## src/rtl/sram_arbiter.sv

```systemverilog
// Round-robin arbiter sharing one synchronous single-port RAM
// between two valid/ready requesters with registered read return.
module sram_arbiter #(
  parameter int ADDR_W = 6,
  parameter int DATA_W = 8
) (
  input  logic              i_clk,
  input  logic              i_rst_n,
  input  logic              i_req0_valid,
  output logic              o_req0_ready,
  input  logic              i_req0_we,
  input  logic [ADDR_W-1:0] i_req0_addr,
  input  logic [DATA_W-1:0] i_req0_wdata,
  output logic              o_req0_rvalid,
  output logic [DATA_W-1:0] o_req0_rdata,
  input  logic              i_req1_valid,
  output logic              o_req1_ready,
  input  logic              i_req1_we,
  input  logic [ADDR_W-1:0] i_req1_addr,
  input  logic [DATA_W-1:0] i_req1_wdata,
  output logic              o_req1_rvalid,
  output logic [DATA_W-1:0] o_req1_rdata,
  output logic              o_ram_ce,
  output logic              o_ram_we,
  output logic [ADDR_W-1:0] o_ram_addr,
  output logic [DATA_W-1:0] o_ram_data,
  input  logic [DATA_W-1:0] i_ram_data,
  output logic              o_busy
);

  typedef enum logic [1:0] {
    S_IDLE,
    S_ISSUE,
    S_RD
  } state_t;

  state_t              r_state;
  logic                r_prio;
  logic                r_port;
  logic                r_ce;
  logic                r_we;
  logic [ADDR_W-1:0]   r_addr;
  logic [DATA_W-1:0]   r_wdata;
  logic                r_rvalid0;
  logic                r_rvalid1;
  logic [DATA_W-1:0]   r_rdata0;
  logic [DATA_W-1:0]   r_rdata1;

  logic w_idle;
  logic w_grant0;
  logic w_grant1;
  logic w_acc0;
  logic w_acc1;

  assign w_idle   = (r_state == S_IDLE);
  assign w_grant0 = i_req0_valid & (~i_req1_valid | ~r_prio);
  assign w_grant1 = i_req1_valid & (~i_req0_valid | r_prio);
  assign w_acc0   = w_idle & w_grant0;
  assign w_acc1   = w_idle & w_grant1;

  assign o_req0_ready  = w_acc0;
  assign o_req1_ready  = w_acc1;
  assign o_busy        = ~w_idle;
  assign o_ram_ce      = r_ce;
  assign o_ram_we      = r_we;
  assign o_ram_addr    = r_addr;
  assign o_ram_data    = r_wdata;
  assign o_req0_rvalid = r_rvalid0;
  assign o_req1_rvalid = r_rvalid1;
  assign o_req0_rdata  = r_rdata0;
  assign o_req1_rdata  = r_rdata1;

  // RAM pins double as the command latch; they idle at zero outside ISSUE
  always_ff @(posedge i_clk or negedge i_rst_n) begin
    if (!i_rst_n) begin
      r_state   <= S_IDLE;
      r_prio    <= 1'b0;
      r_port    <= 1'b0;
      r_ce      <= 1'b0;
      r_we      <= 1'b0;
      r_addr    <= '0;
      r_wdata   <= '0;
      r_rvalid0 <= 1'b0;
      r_rvalid1 <= 1'b0;
      r_rdata0  <= '0;
      r_rdata1  <= '0;
    end else begin
      r_rvalid0 <= 1'b0;
      r_rvalid1 <= 1'b0;
      unique case (r_state)
        S_IDLE: begin
          if (w_acc0 | w_acc1) begin
            r_port  <= w_acc1;
            r_prio  <= ~w_acc1;
            r_ce    <= 1'b1;
            r_we    <= w_acc1 ? i_req1_we : i_req0_we;
            r_addr  <= w_acc1 ? i_req1_addr : i_req0_addr;
            r_wdata <= w_acc1 ? i_req1_wdata : i_req0_wdata;
            r_state <= S_ISSUE;
          end
        end
        S_ISSUE: begin
          r_ce    <= 1'b0;
          r_we    <= 1'b0;
          r_addr  <= '0;
          r_wdata <= '0;
          r_state <= r_we ? S_IDLE : S_RD;
        end
        S_RD: begin
          if (r_port) begin
            r_rdata1  <= i_ram_data;
            r_rvalid1 <= 1'b1;
          end else begin
            r_rdata0  <= i_ram_data;
            r_rvalid0 <= 1'b1;
          end
          r_state <= S_IDLE;
        end
        default: r_state <= S_IDLE;
      endcase
    end
  end

endmodule

```

## config.mk

```make
export PLATFORM = ihp-sg13g2
export DESIGN_NAME = sram_arbiter
export DESIGN_NICKNAME = d
export VERILOG_FILES = /design/src/rtl/sram_arbiter.sv
export SDC_FILE = /design/constraint.sdc
export NUM_CORES = 1
export LEC_CHECK = 0
export BUFFER_PORTS_ARGS = -buffer_cell sg13g2_buf_1
export CAP_MARGIN = 10
export CORE_ASPECT_RATIO = 0.9
export CORE_MARGIN = 20
export CORE_UTILIZATION = 48
export CTS_CLUSTER_DIAMETER = 40
export CTS_CLUSTER_SIZE = 4
export DETAILED_ROUTE_END_ITERATION = 6
export GPL_ROUTABILITY_DRIVEN = 0
export GPL_TIMING_DRIVEN = 0
export MAX_ROUTING_LAYER = Metal4
export PLACE_DENSITY = 0.81
export SKIP_LAST_GASP = 1
export SLEW_MARGIN = 20
export SYNTH_ARGS = -nofsm -noshare
export SYNTH_HDL_FRONTEND = slang
export SYNTH_SLANG_ARGS = --single-unit
export TNS_END_PERCENT = 100
```

## constraint.sdc

```tcl
create_clock -name i_clk -period 1.09 [get_ports i_clk]
set_input_delay 0 -clock i_clk [delete_from_list [all_inputs] [get_ports i_clk]]
set_output_delay 0 -clock i_clk [all_outputs]
set_load 0.01 [all_outputs]
```

==> After elaboration in Yosys (flattened, before gate mapping) <==
Cells that the tools add are included.
{ "totals": {"regBits": 38, "input_bits": 42, "output_inout_bits": 37, "elab_cells": 51} }
{ "op_classes": {"n_eq_ne": 3, "mux": 18, "bitwise": 13, "reduce_logical": 6} }
{ "ops": {"columns": ["op", "count"], "rows": [
  ["$mux 8", 2],
  ["$pmux 8 s2", 1],
  ["$mux 6", 2],
  ["$pmux 6 s2", 1],
  ["$reduce_and 2->1", 4],
  ["$mux 1", 7],
  ["$not 1->1", 6],
  ["$and 1x1->1", 4],
  ["$mux 2", 2],
  ["$pmux 1 s2", 2],
  ["$pmux 2 s2", 1],
  ["$or 1x1->1", 3],
  ["$eq 2x1->1 const B", 1],
  ["$eq 2x2->1 const B", 1],
  ["$logic_not 2->1", 1],
  ["$ne 2x1->1 const B", 1],
  ["$reduce_bool 2->1", 1]
]} }

==> Depth between registers and ports, before layout <==
Gate-level depths: netlist (run 1).
{ "depth": {"depth_word": 7, "ltp_mapped": 7} }

==> Least setup slack after synthesis (run 1) <==
OpenSTA, ideal clock, no wires.
{ "synth_path": {"path_kind": "register to register", "start": "reg r_state[1]", "end": "reg r_rdata0[0] (netlist: o_req0_rdata[0])", "setup_ns": 0.122, "arrival_ns": 0.703, "slack_ns": 0.265, "path_stages_with_launch": 5, "n_path_buf": 1, "path_cell_list": "dfrbpq_1 nor2b_1 nor2b_1 buf_4 mux2_1"} }
{ "synth_between": {"elab_chain_len": 2} }
{ "synth_rtl": {"columns": ["item", "line", "rtl"], "rows": [
  ["from (decl)", "37", "state_t r_state;"],
  ["from (signal assigned)", "107", "r_state <= r_we ? S_IDLE : S_RD;"],
  ["$eq 2x2->1", "90", "unique case (r_state)"],
  ["$reduce_and 2->1 (no line)", null, null],
  ["to (signal assigned)", "114", "r_rdata0 <= i_ram_data;"],
  ["to (decl)", "46", "logic [DATA_W-1:0] r_rdata0;"]
]} }
Every way passes these cells.
A chain may end at the register's enable or synchronous reset.

==> Worst setup path in the final report (run 1) <==
{ "layout_path": {"start": "reg r_state[1]", "end": "reg r_rdata0[1] (netlist: o_req0_rdata[1])"} }
The elaborated chain is that of the path after synthesis.

==> results by stage, run 1 <==
Pwr:
- The leakage dissipation is approximately 130 nW.
- The sequential power share is between 50% and 60%.
- The total chip power is 5.13 mW.
- The power density of the placed cells is between 1000 and 1500 nW/µm².
- The fraction of power spent switching nets is 24.6%.
- Summed over all nets, the switching power comes to approximately 1.3 mW.
- The worst vdd rail ir drop is about 8.4 mV.
- The internal power of the cells totals 3.87 mW.
- In this run, the clock network consumes roughly an eighth of the power.
- The combinational share of power is approximately 30%.

GRT:
- Global routing used about 23% of the available Metal2 tracks.
- The all-layer global routing usage is about a tenth.
- The Metal4 layer usage reported by global route is 0.212%.
- The number of antenna violations at the first check in global routing is 0.
- The wire length of the first global-routing pass is between 10,000 and 15,000 µm.
- The layer flagged by global routing as most heavily used is Metal2.
- The via count of the first global-routing pass was between 1.5k and 2k.
- The pin count of the biggest net entering global routing is 9.
- The Metal3 capacity usage during global routing is under 10%.
- The total global routing overflow is 0.

Setup path:
- STA classifies the critical path endpoint as a flip-flop.
- The slowest cell on the critical path is sg13g2_dfrbpq_1.
- For this run, the slowest stage of the critical path takes about 0.22 ns.
- The startpoint identified for the worst register-to-register timing path is r_state[1]$_DFFE_PN0P_.
- The length in cells of the worst reg-to-reg path is 5.
- The required time of the critical path is 1.19 ns.
- For the worst setup path, the data arrival time is approximately 1.1 ns.
- The setup slack of the worst register-to-register path is 0.07 ns.
- Traced cell by cell, the critical path runs through nor2b_1, nor2b_1, buf_4, buf_4, mux2_1.
- The critical path capture point is o_req0_rdata[1]$_DFFE_PN0P_.
- STA classifies the critical path startpoint as a flip-flop.
- The reg-to-reg critical path endpoint is o_req0_rdata[1]$_DFFE_PN0P_.
- The most critical setup path has its startpoint at r_state[1]$_DFFE_PN0P_.
- The type of the setup path with the least slack is reg -> reg.
- In this run the worst path has a maximum fanout of 8.

Synth:
- The share of the synthesized area in compound gates (AO/OA/AOI/OAI) is 1.64%.
- Of the post-synthesis cell area, the dominant cell type holds between 60% and 70%.
- Multiplexer cells account for 9.71% of the synthesized area.
- The number of distinct library cell variants in the gate-level netlist after synthesis is 19.
- For this run, the register share of the synthesized area comes to approximately 62%.
- The number of nets in the synthesized netlist is 188.
- The average instance in the mapped netlist occupies slightly above 20 µm².
- The flip-flop and latch count after synthesis is 38.
- By area, the combinational part of the netlist is dominated by simple AND/OR/NAND/NOR gates.
- Summing the areas of all xor and xnor instances in the mapped netlist gives 0% of the synthesized area.
- Of the total synthesized cell area, the portion taken by AND, OR, NAND and NOR gates is 20.5%.
- For this run, the number of Yosys warnings is 1.
- The cell count after synthesis is 146.
- The largest total area in the synthesized netlist belongs to sg13g2_dfrbpq_1.
- Ranked by total cell area, the synthesized netlist is headed by sg13g2_dfrbpq_1 (62%), sg13g2_mux2_1 (9.7%), sg13g2_nand3_1 (9.4%).
- The synthesized netlist occupies a cell area of between 2000 and 3000 µm².

Clock network:
- The clock-pin slew on the worst setup and hold paths is ~0.04 ns.
- The clock net in this run drives a total of 38 sinks.
- TritonCTS created 9 clock buffers.
- The library cell used as clock root buffer is sg13g2_buf_4.
- The clock passes through at most 2 buffers.
- The clock latency of the later-clocked register in the worst-skew pair is between 0.2 and 0.25 ns.
- The clock tree synthesis step divided the H-tree into 3 levels.
- TritonCTS built the clock tree.

Cells and area:
- The multi-input logic area is between 900 and 1000 µm².
- The final non-filler cell area is approximately 4400 µm².
- The register area is about 1900 µm².
- The antenna diode instance count is 0.
- Compared with the post-synthesis result, the final layout area differs by 46.4%.
- Counting the fill cells in the layout gives between 200 and 300.
- The fraction of layout cells with a size suffix above 1 is slightly above 9%.
- In the final design database the tool counted about 330 nets.

Route:
- For this run, design rule violations remaining after detail routing come to 0.
- The total via count after detailed routing is approximately 1.6k.
- The wire length per cell after detailed routing is about 26 µm.
- The Metal4 wirelength from detailed routing is between 200 and 300 µm.
- The first detailed-routing pass took 4 iterations.
- The routed design has about 7400 µm of wire.
- The detailed router put a total of ~4400 µm of wire on Metal2.
- After detailed routing, the number of vias per cell comes to approximately 5.5.
- The violation count after the first detailed-route iteration is a little over 100.
- The count of nets left with antenna violations after detail routing is 0.
- In the detailed route, the total length drawn on Metal3 is roughly 2700 µm.

Placed design:
- Once detailed placement completed, the half-perimeter wirelength came to 5150 µm.
- The total of buffers placed on input and output ports is 78.
- The post-place instance area is around 3600 µm².

Timing:
- Setup repair after global routing could not meet its margin everywhere.
- Setup violations remaining at the end of the flow were counted as 0.
- Clock skew on the completed layout was measured at 0.00315 ns.
- Derived from the worst setup path, the maximum achievable clock frequency is a little under 1000 MHz.
- The worst pin sits at a relative slew slack of roughly nine tenths.
- The final-report max-slew violation count is 0.
- For the final routed database, the setup TNS stands at 0 ns.
- For the pin with the worst max-slew slack, the measured transition is roughly 0.22 ns.
- The tightest hold margin is around 0.0076 ns.
- The max-fanout violation count is 0.
- The share of the clock period used by the worst path is a little over nine tenths.
- The number of endpoints with negative hold slack in the final report is 0.
- The final critical path time including I/O delays and setup is 1.02 ns.

Floorplanning:
- The standard cell core area is between 5000 and 6000 µm².
- Measured along the y axis, the die boundary spans ~110 µm.
- The design received a total of 0 well taps at floorplan.
- Row generation in the floorplan step produced 19 rows.
- The die outline area is approximately 14,000 µm².
- During I/O placement, the number of pins put on the boundary was between 70 and 80.
- Measured along the x axis, the die boundary spans 123 µm.
- The starting density of the core is 50.4%.

Min path:
- The worst min-delay path category is in -> reg.

Flow run:
- The number of max-cap violations is 0.

Status:
- The run finished with clean final reports.
-- sequential cells by signal, summed over array words and instances, names as in the netlist, 2 cells and up --
signal	count
o_req1_rdata	8
o_req0_rdata	8
o_ram_addr	6
o_ram_data	8
r_state	2
-- cells in the mapped netlist --
cell type / n
sg13g2_dfrbpq_1: 38
sg13g2_or2_2: 1
sg13g2_nor3_1: 1
sg13g2_a21oi_1: 1
sg13g2_buf_2: 2
sg13g2_mux2_1: 16
sg13g2_nor2_2: 2
sg13g2_a21o_1: 1
sg13g2_nand3_1: 31
sg13g2_inv_1: 3
sg13g2_buf_4: 3
sg13g2_nor2_1: 3
sg13g2_nand2_1: 32
sg13g2_o21ai_1: 3
sg13g2_inv_2: 1
sg13g2_buf_8: 3
sg13g2_inv_8: 1
sg13g2_nand2b_1: 2
sg13g2_nor2b_1: 2
-- routing by layer --
layer   vias up  share of wire [%]
Metal1      792                  -
Metal2      707                 60
Metal3       51                 37
Metal4        0                3.6
Metal5        -                  0
-- metrics by stage --
stage / setup slack, ns / instances / utilization, %
after CTS: 0.0191 / 282 / 73.3
after floorplan: 0.265 / 146 / -
after detailed placement: -0.0489 / 236 / 61.4
final: 0.0682 / 283 / 73.8
after global placement: -0.0496 / 224 / 59.9
after global routing: -0.0114 / 283 / 73.8
-- layout by cell type (no fill, tap or decap) --
| cell | instances |
|---|---|
| sg13g2_a21o_1 | 1 |
| sg13g2_a21oi_1 | 1 |
| sg13g2_buf_1 | 87 |
| sg13g2_buf_2 | 5 |
| sg13g2_buf_4 | 13 |
| sg13g2_buf_8 | 3 |
| sg13g2_dfrbpq_1 | 38 |
| sg13g2_dlygate4sd3_1 | 35 |
| sg13g2_inv_1 | 5 |
| sg13g2_inv_2 | 1 |
| sg13g2_inv_8 | 1 |
| sg13g2_mux2_1 | 16 |
| sg13g2_nand2_1 | 32 |
| sg13g2_nand2b_1 | 2 |
| sg13g2_nand3_1 | 31 |
| sg13g2_nor2_1 | 3 |
| sg13g2_nor2_2 | 2 |
| sg13g2_nor2b_1 | 2 |
| sg13g2_nor3_1 | 1 |
| sg13g2_o21ai_1 | 3 |
| sg13g2_or2_2 | 1 |
-- worst max-delay path: cells and delay by family (launching register included) --
kind / cells / cell delay [ns]
buffers and inverters: 2 / 0.23
AND/OR/NAND/NOR: 2 / 0.28
multiplexers: 1 / 0.18
flip-flops: 1 / 0.22
-- worst min path at each step --
stage	start	end	slack, ns	cells after the start
floorplan	i_req1_valid	o_req0_ready	0.07	1
global placement	i_req1_wdata[7]	o_ram_data[7]$_DFFE_PN0P_	0.18	3
detailed placement	i_req1_wdata[5]	o_ram_data[5]$_DFFE_PN0P_	0.19	3
CTS	i_req1_wdata[0]	o_ram_data[0]$_DFFE_PN0P_	0.002	3
global route	i_req0_wdata[0]	o_ram_data[0]$_DFFE_PN0P_	0.006	3
finish	i_req0_wdata[0]	o_ram_data[0]$_DFFE_PN0P_	0.008	3
-- layout make-up --
class | instances | share of cell area [%]
Buffer | 8 | 3.03
Clock buffer | 9 | 2.99
Clock inverter | 2 | 0.249
Inverter | 5 | 0.954
Multi-Input combinational cell | 95 | 21.8
Sequential cell | 38 | 42.6
Timing Repair Buffer | 126 | 28.5
-- power by group through the flow --
| stage | clock network (mW) | logic (mW) | registers, mW |
|---|---|---|---|
| 2_1_floorplan | 0 | 0.754 | 3.09 |
| 3_3_place_gp | 0 | 1.40 | 2.98 |
| 3_5_place_dp | 0 | 1.46 | 3.00 |
| 4_1_cts | 0.614 | 1.55 | 2.98 |
| 5_1_grt | 0.669 | 1.71 | 3.03 |
| 6_report | 0.601 | 1.56 | 2.98 |
-- logic make-up after synthesis --
logic type,Yosys count
AND/OR/NAND/NOR,74
buffers and inverters,13
flip-flops,38
AO/OA/AOI/OAI,5
multiplexers,16
-- what timing repair did --
item                                    CTS  global route
hold endpoints to repair                 30             1
pin swaps                                 1             0
hold buffers                             34             1
setup buffers                             1             0
endpoints found under the setup margin   16            18
gates resized for setup                   1             4
Note: power is estimated with default switching activity, not from simulation.
==> run 2: changes to the inputs <==
CORE_MARGIN = not set   (was 20)
SETUP_SLACK_MARGIN = 0.02   (was not set)
==> run 2 against run 1 <==
  * Sequential cell count is the same
  * Via count is 0.13% higher
  * Final cell count grew 1.8%
  * Global-route usage up 1.2 points
  * Core utilization increased by 1.9 points
  * Wire length grew 5.1%
  * Sequential share of layout area down 0.99 points
  * Clock power grew 2%
  * Maximum frequency shrank 1.9%
  * Non-clock buffer count up 5
  * Design area up 2.6%
  * Die area shrank 8.2%
  * Largest power group unchanged
==> results by stage, run 2 (synthesis results as in run 1) <==
Timing:
- The final number of setup-violating endpoints is 0 (unchanged).
- The pin slew with the least headroom to its limit is 0.234 ns (was 0.221 ns).
- The final setup slack of the worst path is 0.0488 ns (was 0.0682 ns).
- The final-report max-slew violation count came to 0 (unchanged).
- The final critical path time including I/O delays and setup came to 1.04 ns (was 1.02 ns).
- The share of the clock period used by the worst path is 95.5% (was 93.7%).
- The number of endpoints with negative hold slack in the final report is 0 (unchanged).
- The max-fanout violation count came to 0 (unchanged).
- The final total negative setup slack is 0 ns (unchanged).
- Unrepaired setup endpoints after global routing: true (unchanged).
- The maximum clock frequency is 960 MHz (was 979 MHz).
- The normalized max-slew margin is 90.7% (was 91.2%).
- The clock tree skew after final layout is 0.00326 ns (was 0.00315 ns).
- The tightest hold margin is 0.0401 ns (was 0.00763 ns).

Setup path:
- The worst-path maximum fanout is 8 (unchanged).
- The setup slack of the worst register-to-register path is 0.08 ns (was 0.07 ns).
- The length in cells of the worst reg-to-reg path came to 7 (was 5).
- The type of the setup path with the least slack is reg -> out (was reg -> reg).
- The worst path arrival time is 1.04 ns (was 1.12 ns).
- The reg-to-reg critical path endpoint is o_ram_data[5]$_DFFE_PN0P_ (was o_req0_rdata[1]$_DFFE_PN0P_).
- The endpoint kind of the worst setup timing path is a primary output (was flip-flop).
- The launching element type of the critical path is a flip-flop (unchanged).
- The worst reg2reg path startpoint is r_state[1]$_DFFE_PN0P_ (unchanged).
- The required time of the critical path is 1.09 ns (was 1.19 ns).

Min path:
- The worst hold endpoint is r_prio$_DFFE_PN0P_ (was o_ram_data[0]$_DFFE_PN0P_).
- The source of the worst hold timing path is i_req0_valid (was i_req0_wdata[0]).
- The number of cells on the worst hold path was 3 (unchanged).
- The worst min-delay path category is in -> reg (unchanged).

Pwr:
- The power density of the placed cells was 1170 nW/µm² (about the same).
- The worst vdd rail ir drop came to 10.0 mV (was 8.38 mV).
- The leakage dissipation is 132 nW (was 135 nW).

GRT:
- The wire length of the first global-routing pass was 11,800 µm (was 11,300 µm).
- The total global routing overflow came to 0 (unchanged).
- The number of antenna violations at the first check in global routing is 0 (unchanged).
- The pin count of the biggest net entering global routing came to 9 (unchanged).
- The via count of the first global-routing pass is 1,606 (was 1,612).
- The all-layer global routing usage was 11.7% (was 10.5%).

Status:
- Run status: completed (unchanged).

Cells and area:
- The area growth from synthesis to layout came to 50.2% (was 46.4%).
- The antenna diode instance count is 0 (unchanged).
- The post-layout utilization of the core is 75.7% (was 73.8%).
- The register area came to 1870 µm² (was 1860 µm²).
- The most common library cell in the layout ignoring fill and taps is sg13g2_buf_1 (unchanged).
- The number of nets in the layout came to 330 (was 325).
- The total of fill cells in the finished design is 238 (was 254).
- The multi-input logic area is 953 µm² (unchanged).
- The number of standard cells in the layout, taps in and fillers out came to 288 (was 283).
- The fraction of layout cells with a size suffix above 1 came to 10.1% (was 9.19%).
- Most frequent cells in the layout: sg13g2_buf_1 (88), sg13g2_dlygate4sd3_1 (38), sg13g2_dfrbpq_1 (36) (was sg13g2_buf_1 (87), sg13g2_dfrbpq_1 (38), sg13g2_dlygate4sd3_1 (35)).

Placed design:
- The cell total after placement is 236 (unchanged).
- The total of buffers placed on input and output ports is 78 (unchanged).
- The pre-CTS setup slack is -0.0128 ns (was -0.0489 ns).
- The placed wire-length estimate is 5130 µm (was 5150 µm).

Clock network:
- The worst-case clock buffer depth was 2 (unchanged).
- The library cell used as clock root buffer is sg13g2_buf_4 (unchanged).
- The total clock sinks is 38 (unchanged).
- The TritonCTS buffer count is 9 (unchanged).
- The clock-pin slew on the worst setup and hold paths was 0.04 ns (about the same).
- The clock tree from TritonCTS is done (unchanged).
- The clock latency of the later-clocked register in the worst-skew pair is 0.22 ns (was 0.21 ns).
- The number of H-tree levels is 3 (unchanged).

Floorplanning:
- The standard cell core area came to 5930 µm² (unchanged).
- The total number of tap cells is 0 (unchanged).
- The I/O pin count is 79 (unchanged).
- The die span in y came to 110 µm (was 115 µm).
- The width of the die was 118 µm (was 123 µm).
- The floorplan row count is 19 (unchanged).
- The die outline area is 13,000 µm² (was 14,100 µm²).
- The starting density of the core came to 50.4% (unchanged).

Route:
- The count of nets left with antenna violations after detail routing is 0 (unchanged).
- The total wire length is 7730 µm (was 7360 µm).
- The average via count per standard cell is 5.39 (was 5.48).
- The remaining design rule violation count was 0 (unchanged).
- The wire length per cell after detailed routing is 26.8 µm (was 26.0 µm).
- The total via count after detailed routing is 1,552 (was 1,550).
- The violation count after the first detailed-route iteration is 97 (was 102).
- The first-pass detailed-route iteration total came to 4 (unchanged).

Flow run:
- The number of max-cap violations is 0 (unchanged).
==> run 2: cell count changes in the layout (fill, tap and decap cells not counted), sizes merged <==
cell	before	now
dlygate4sd3	35	38
buf	108	110
==> run 2: final cells by class <==
class	count	area share [%]
multi-input cells	95	21.2
repair buffers	131	30.0
clock inverters	2	0.243
inverters	5	0.930
flip-flops and latches	38	41.6
clock buffers	9	2.91
plain buffers	8	3.15
==> run 2: per-layer routing <==
layer | GRT usage (%) | wire length, µm | up-vias
Metal2 | 24.0 | 4550 | 711
Metal4 | 0.219 | 190 | 0
Metal1 | - | - | 803
Metal5 | - | 0 | -
Metal3 | 11.1 | 2990 | 38
==> run 2: worst max path at each step <==
| stage | from | depth (start not counted) | end |
|---|---|---|---|
| 2_1_floorplan | r_state[1]$_DFFE_PN0P_ | 4 | o_req0_rdata[0]$_DFFE_PN0P_ |
| 3_3_place_gp | i_rst_n | 1 | o_ram_addr[2]$_DFFE_PN0P_ |
| 3_5_place_dp | r_state[1]$_DFFE_PN0P_ | 5 | o_req0_rdata[7]$_DFFE_PN0P_ |
| 4_1_cts | r_state[1]$_DFFE_PN0P_ | 7 | o_req1_ready |
| 5_1_grt | r_state[1]$_DFFE_PN0P_ | 7 | o_req1_ready |
| 6_report | r_state[1]$_DFFE_PN0P_ | 7 | o_req1_ready |
==> run 2: critical path: stages, from the launching register on <==
cell and delay [ns]:
sg13g2_dfrbpq_2 0.20, sg13g2_nor2_2 0.09, sg13g2_nand3_1 0.14, sg13g2_buf_8 0.13, sg13g2_inv_8 0.04, sg13g2_buf_8 0.07
sg13g2_buf_8 0.08, sg13g2_buf_8 0.07
==> run 2: through the flow <==
stage | total power [mW] | instance area [µm²]
3_3_place_gp | 4.38 | 3550
6_report | 5.24 | 4490
4_1_cts | 5.16 | 4410
2_1_floorplan | 3.84 | 2990
5_1_grt | 5.52 | 4490
3_5_place_dp | 4.46 | 3640
==> run 2: what timing repair did <==
action | CTS | global route
gates resized for setup | 2 | 11
hold buffers | 38 | 0
setup buffers | 1 | 2
endpoints found under the setup margin | 15 | 20
pin swaps | 1 | 2
endpoints found under the hold margin | 31 | 0
==> run 2: report_power, final <==
| group | switching (mW) | total (mW) | internal, mW |
|---|---|---|---|
| logic | 0.788 | 1.64 | 0.849 |
| registers | 0.216 | 2.99 | 2.78 |
| clock network | 0.307 | 0.614 | 0.308 |
| total | 1.31 | 5.24 | 3.93 |
==> run 3: changes to the inputs <==
PLACE_DENSITY = 0.84   (was 0.81)
==> run 3 against run 2 <==
  * Clock power down 2%
  * Combinational power about the same
  * Via count up 4.9%
  * Worst hold slack worse by 0.018 ns
  * Sequential power about the same
  * Critical path type is now reg -> reg
  * Clock skew up 0.00067 ns
==> results by stage, run 3 (synthesis results as in run 1) <==
GRT:
- The pin count of the biggest net entering global routing is 9 (unchanged).
- The number of antenna violations at the first check in global routing is 0 (unchanged).
- The total global routing overflow came to 0 (unchanged).
- The wire length of the first global-routing pass was 11,500 µm (was 11,800 µm).
- The all-layer global routing usage is 11.5% (was 11.7%).
- The via count of the first global-routing pass is 1,585 (was 1,606).

Setup path:
- The required time of the critical path came to 1.19 ns (was 1.09 ns).
- The worst reg2reg path startpoint is r_state[0]$_DFFE_PN0P_ (was r_state[1]$_DFFE_PN0P_).
- The critical path buffer and inverter count is 3 (was 5).
- The length in cells of the worst reg-to-reg path is 6 (was 7).
- The critical path's most frequent cell is sg13g2_nor2b_1 (was sg13g2_buf_8).
- The reg-to-reg critical path endpoint was o_req0_rdata[2]$_DFFE_PN0P_ (was o_ram_data[5]$_DFFE_PN0P_).
- The launching element type of the critical path is a flip-flop (unchanged).
- The worst-path maximum fanout is 8 (unchanged).
- The type of the setup path with the least slack is reg -> reg (was reg -> out).
- The critical path capture point was o_req0_rdata[2]$_DFFE_PN0P_ (was o_req1_ready).
- Critical-path cell list: buf_1, nor2b_1, nor2b_1, buf_4, buf_2, mux2_1 (was nor2_2, nand3_1, buf_8, inv_8, buf_8, buf_8, buf_8).
- The highest cell delay on the worst timing path is 0.20 ns (about the same).
- The worst path arrival time is 1.18 ns (was 1.04 ns).
- The slowest cell on the critical path is sg13g2_dfrbpq_2 (unchanged).
- The start point of the critical path is r_state[0]$_DFFE_PN0P_ (was r_state[1]$_DFFE_PN0P_).
- The critical path depth is 6 (was 7).
- The setup slack of the worst register-to-register path came to 0.009 ns (was 0.08 ns).
- The critical path's top delay family is buffers and inverters (unchanged).
- The endpoint kind of the worst setup timing path is a flip-flop (was primary output).

Timing:
- The final-report max-slew violation count is 0 (unchanged).
- The maximum clock frequency came to 925 MHz (was 960 MHz).
- The normalized max-slew margin is 91.0% (was 90.7%).
- The final number of setup-violating endpoints is 0 (unchanged).
- The max-fanout violation count is 0 (unchanged).
- The final critical path time including I/O delays and setup came to 1.08 ns (was 1.04 ns).
- The final total negative setup slack is 0 ns (unchanged).
- The share of the clock period used by the worst path is 99.1% (was 95.5%).
- Unrepaired setup endpoints after global routing: true (unchanged).
- The final setup slack of the worst path was 0.00940 ns (was 0.0488 ns).
- The pin slew with the least headroom to its limit was 0.227 ns (was 0.234 ns).
- The clock tree skew after final layout is 0.00393 ns (was 0.00326 ns).
- The number of endpoints with negative hold slack in the final report was 0 (unchanged).

Pwr:
- The worst vdd rail ir drop is 9.82 mV (was 10.0 mV).
- The leakage dissipation is 132 nW (about the same).
- The power density of the placed cells is 1170 nW/µm² (about the same).

Floorplanning:
- The starting density of the core is 50.4% (unchanged).
- The floorplan row count is 19 (unchanged).
- The total number of tap cells is 0 (unchanged).
- The standard cell core area is 5930 µm² (unchanged).
- The die span in y is 110 µm (unchanged).
- The die outline area came to 13,000 µm² (unchanged).
- The I/O pin count is 79 (unchanged).
- The width of the die is 118 µm (unchanged).

Clock network:
- The TritonCTS buffer count is 9 (unchanged).
- The worst-case clock buffer depth is 2 (unchanged).
- The total clock sinks is 38 (unchanged).
- The clock-pin slew on the worst setup and hold paths is 0.04 ns (about the same).
- The clock latency of the later-clocked register in the worst-skew pair is 0.22 ns (about the same).
- The clock tree from TritonCTS is done (unchanged).
- The number of H-tree levels is 3 (unchanged).
- The library cell used as clock root buffer was sg13g2_buf_4 (unchanged).

Cells and area:
- The final non-filler cell area was 4510 µm² (was 4490 µm²).
- The post-layout utilization of the core is 76.0% (was 75.7%).
- The antenna diode instance count came to 0 (unchanged).
- Most frequent cells in the layout: sg13g2_buf_1 (90), sg13g2_dlygate4sd3_1 (38), sg13g2_dfrbpq_1 (35) (was sg13g2_buf_1 (88), sg13g2_dlygate4sd3_1 (38), sg13g2_dfrbpq_1 (36)).
- The most common library cell in the layout ignoring fill and taps is sg13g2_buf_1 (unchanged).
- The fraction of layout cells with a size suffix above 1 came to 10.7% (was 10.1%).
- The area growth from synthesis to layout was 50.8% (was 50.2%).
- The total of fill cells in the finished design was 233 (was 238).
- The number of nets in the layout was 333 (was 330).

Status:
- Run status: completed (unchanged).

Route:
- The count of nets left with antenna violations after detail routing is 0 (unchanged).
- The violation count after the first detailed-route iteration is 90 (was 97).
- The first-pass detailed-route iteration total is 4 (unchanged).
- The total via count after detailed routing came to 1,628 (was 1,552).
- The remaining design rule violation count is 0 (unchanged).
- The wire length per cell after detailed routing is 27.1 µm (was 26.8 µm).
- The average via count per standard cell was 5.59 (was 5.39).
- The total wire length came to 7880 µm (was 7730 µm).

Min path:
- The worst min-delay path category was in -> async (was in -> reg).

Placed design:
- The total of buffers placed on input and output ports was 78 (unchanged).
- The pre-CTS setup slack is -0.0242 ns (was -0.0128 ns).
- The post-place instance area is 3640 µm² (unchanged).
- The placed wire-length estimate is 5070 µm (was 5130 µm).

Flow run:
- The number of max-cap violations is 0 (unchanged).
-- run 3: cell types whose count changed in the layout (fill, tap and decap cells not counted), sizes merged --
cell	before	now
buf	110	113
-- run 3: worst register-to-register path: stages (launching register included) --
cell and delay [ns]:
sg13g2_dfrbpq_2 0.20, sg13g2_buf_1 0.08, sg13g2_nor2b_1 0.12, sg13g2_nor2b_1 0.13, sg13g2_buf_4 0.10, sg13g2_buf_2 0.14, sg13g2_mux2_1 0.19
-- run 3: layout make-up --
class / instances / area [µm²] / share of cell area [%]
Sequential cell: 38 / 1870 / 41.4
Clock buffer: 9 / 131 / 2.90
Buffer: 8 / 142 / 3.14
Timing Repair Buffer: 134 / 1360 / 30.2
Clock inverter: 2 / 10.9 / 0.242
Multi-Input combinational cell: 95 / 953 / 21.1
Inverter: 5 / 41.7 / 0.926
-- run 3: layer usage --
| layer | GRT usage (%) | vias to the layer above | share of wire, % | wire (µm) |
|---|---|---|---|---|
| Metal4 | 0.620 | 0 | 7.7 | 606 |
| Metal5 | - | - | 0 | 0 |
| Metal2 | 23.2 | 736 | 55 | 4330 |
| Metal1 | - | 807 | - | - |
| Metal3 | 10.9 | 85 | 37 | 2950 |
-- run 3: power breakdown --
part / total (mW) / switching, mW / internal [mW]
Clock: 0.602 / 0.295 / 0.308
Sequential: 2.99 / 0.209 / 2.78
Combinational: 1.66 / 0.803 / 0.861
Total: 5.25 / 1.31 / 3.95
-- run 3: worst min path at each step --
stage / slack [ns] / start / cells past startpoint / to
CTS: 0.002 / i_req0_wdata[3] / 3 / o_ram_data[3]$_DFFE_PN0P_
finish: 0.02 / i_rst_n / 1 / r_prio$_DFFE_PN0P_
global placement: 0.18 / i_req1_we / 3 / o_ram_we$_DFFE_PN0P_
floorplan: 0.07 / i_req1_valid / 1 / o_req0_ready
global route: 0.009 / i_rst_n / 1 / r_prio$_DFFE_PN0P_
detailed placement: 0.19 / i_req1_addr[5] / 3 / o_ram_addr[5]$_DFFE_PN0P_
-- run 3: metrics by stage --
stage               hold WS [ns]  cells  power [mW]
floorplan                 0.0740    146        3.84
global placement           0.184    224        4.39
detailed placement         0.188    236        4.46
CTS                      0.00198    285        5.15
global route             0.00893    291        5.53
finish                    0.0221    291        5.25
-- run 3: repair_timing --
| action | in CTS | in global routing |
|---|---|---|
| endpoints found under the setup margin | 17 | 20 |
| hold endpoints to repair | 30 | 1 |
| pin swaps | 1 | 2 |
| hold buffers | 37 | 1 |
| gates resized for setup | 2 | 12 |
| setup buffers | 1 | 5 |
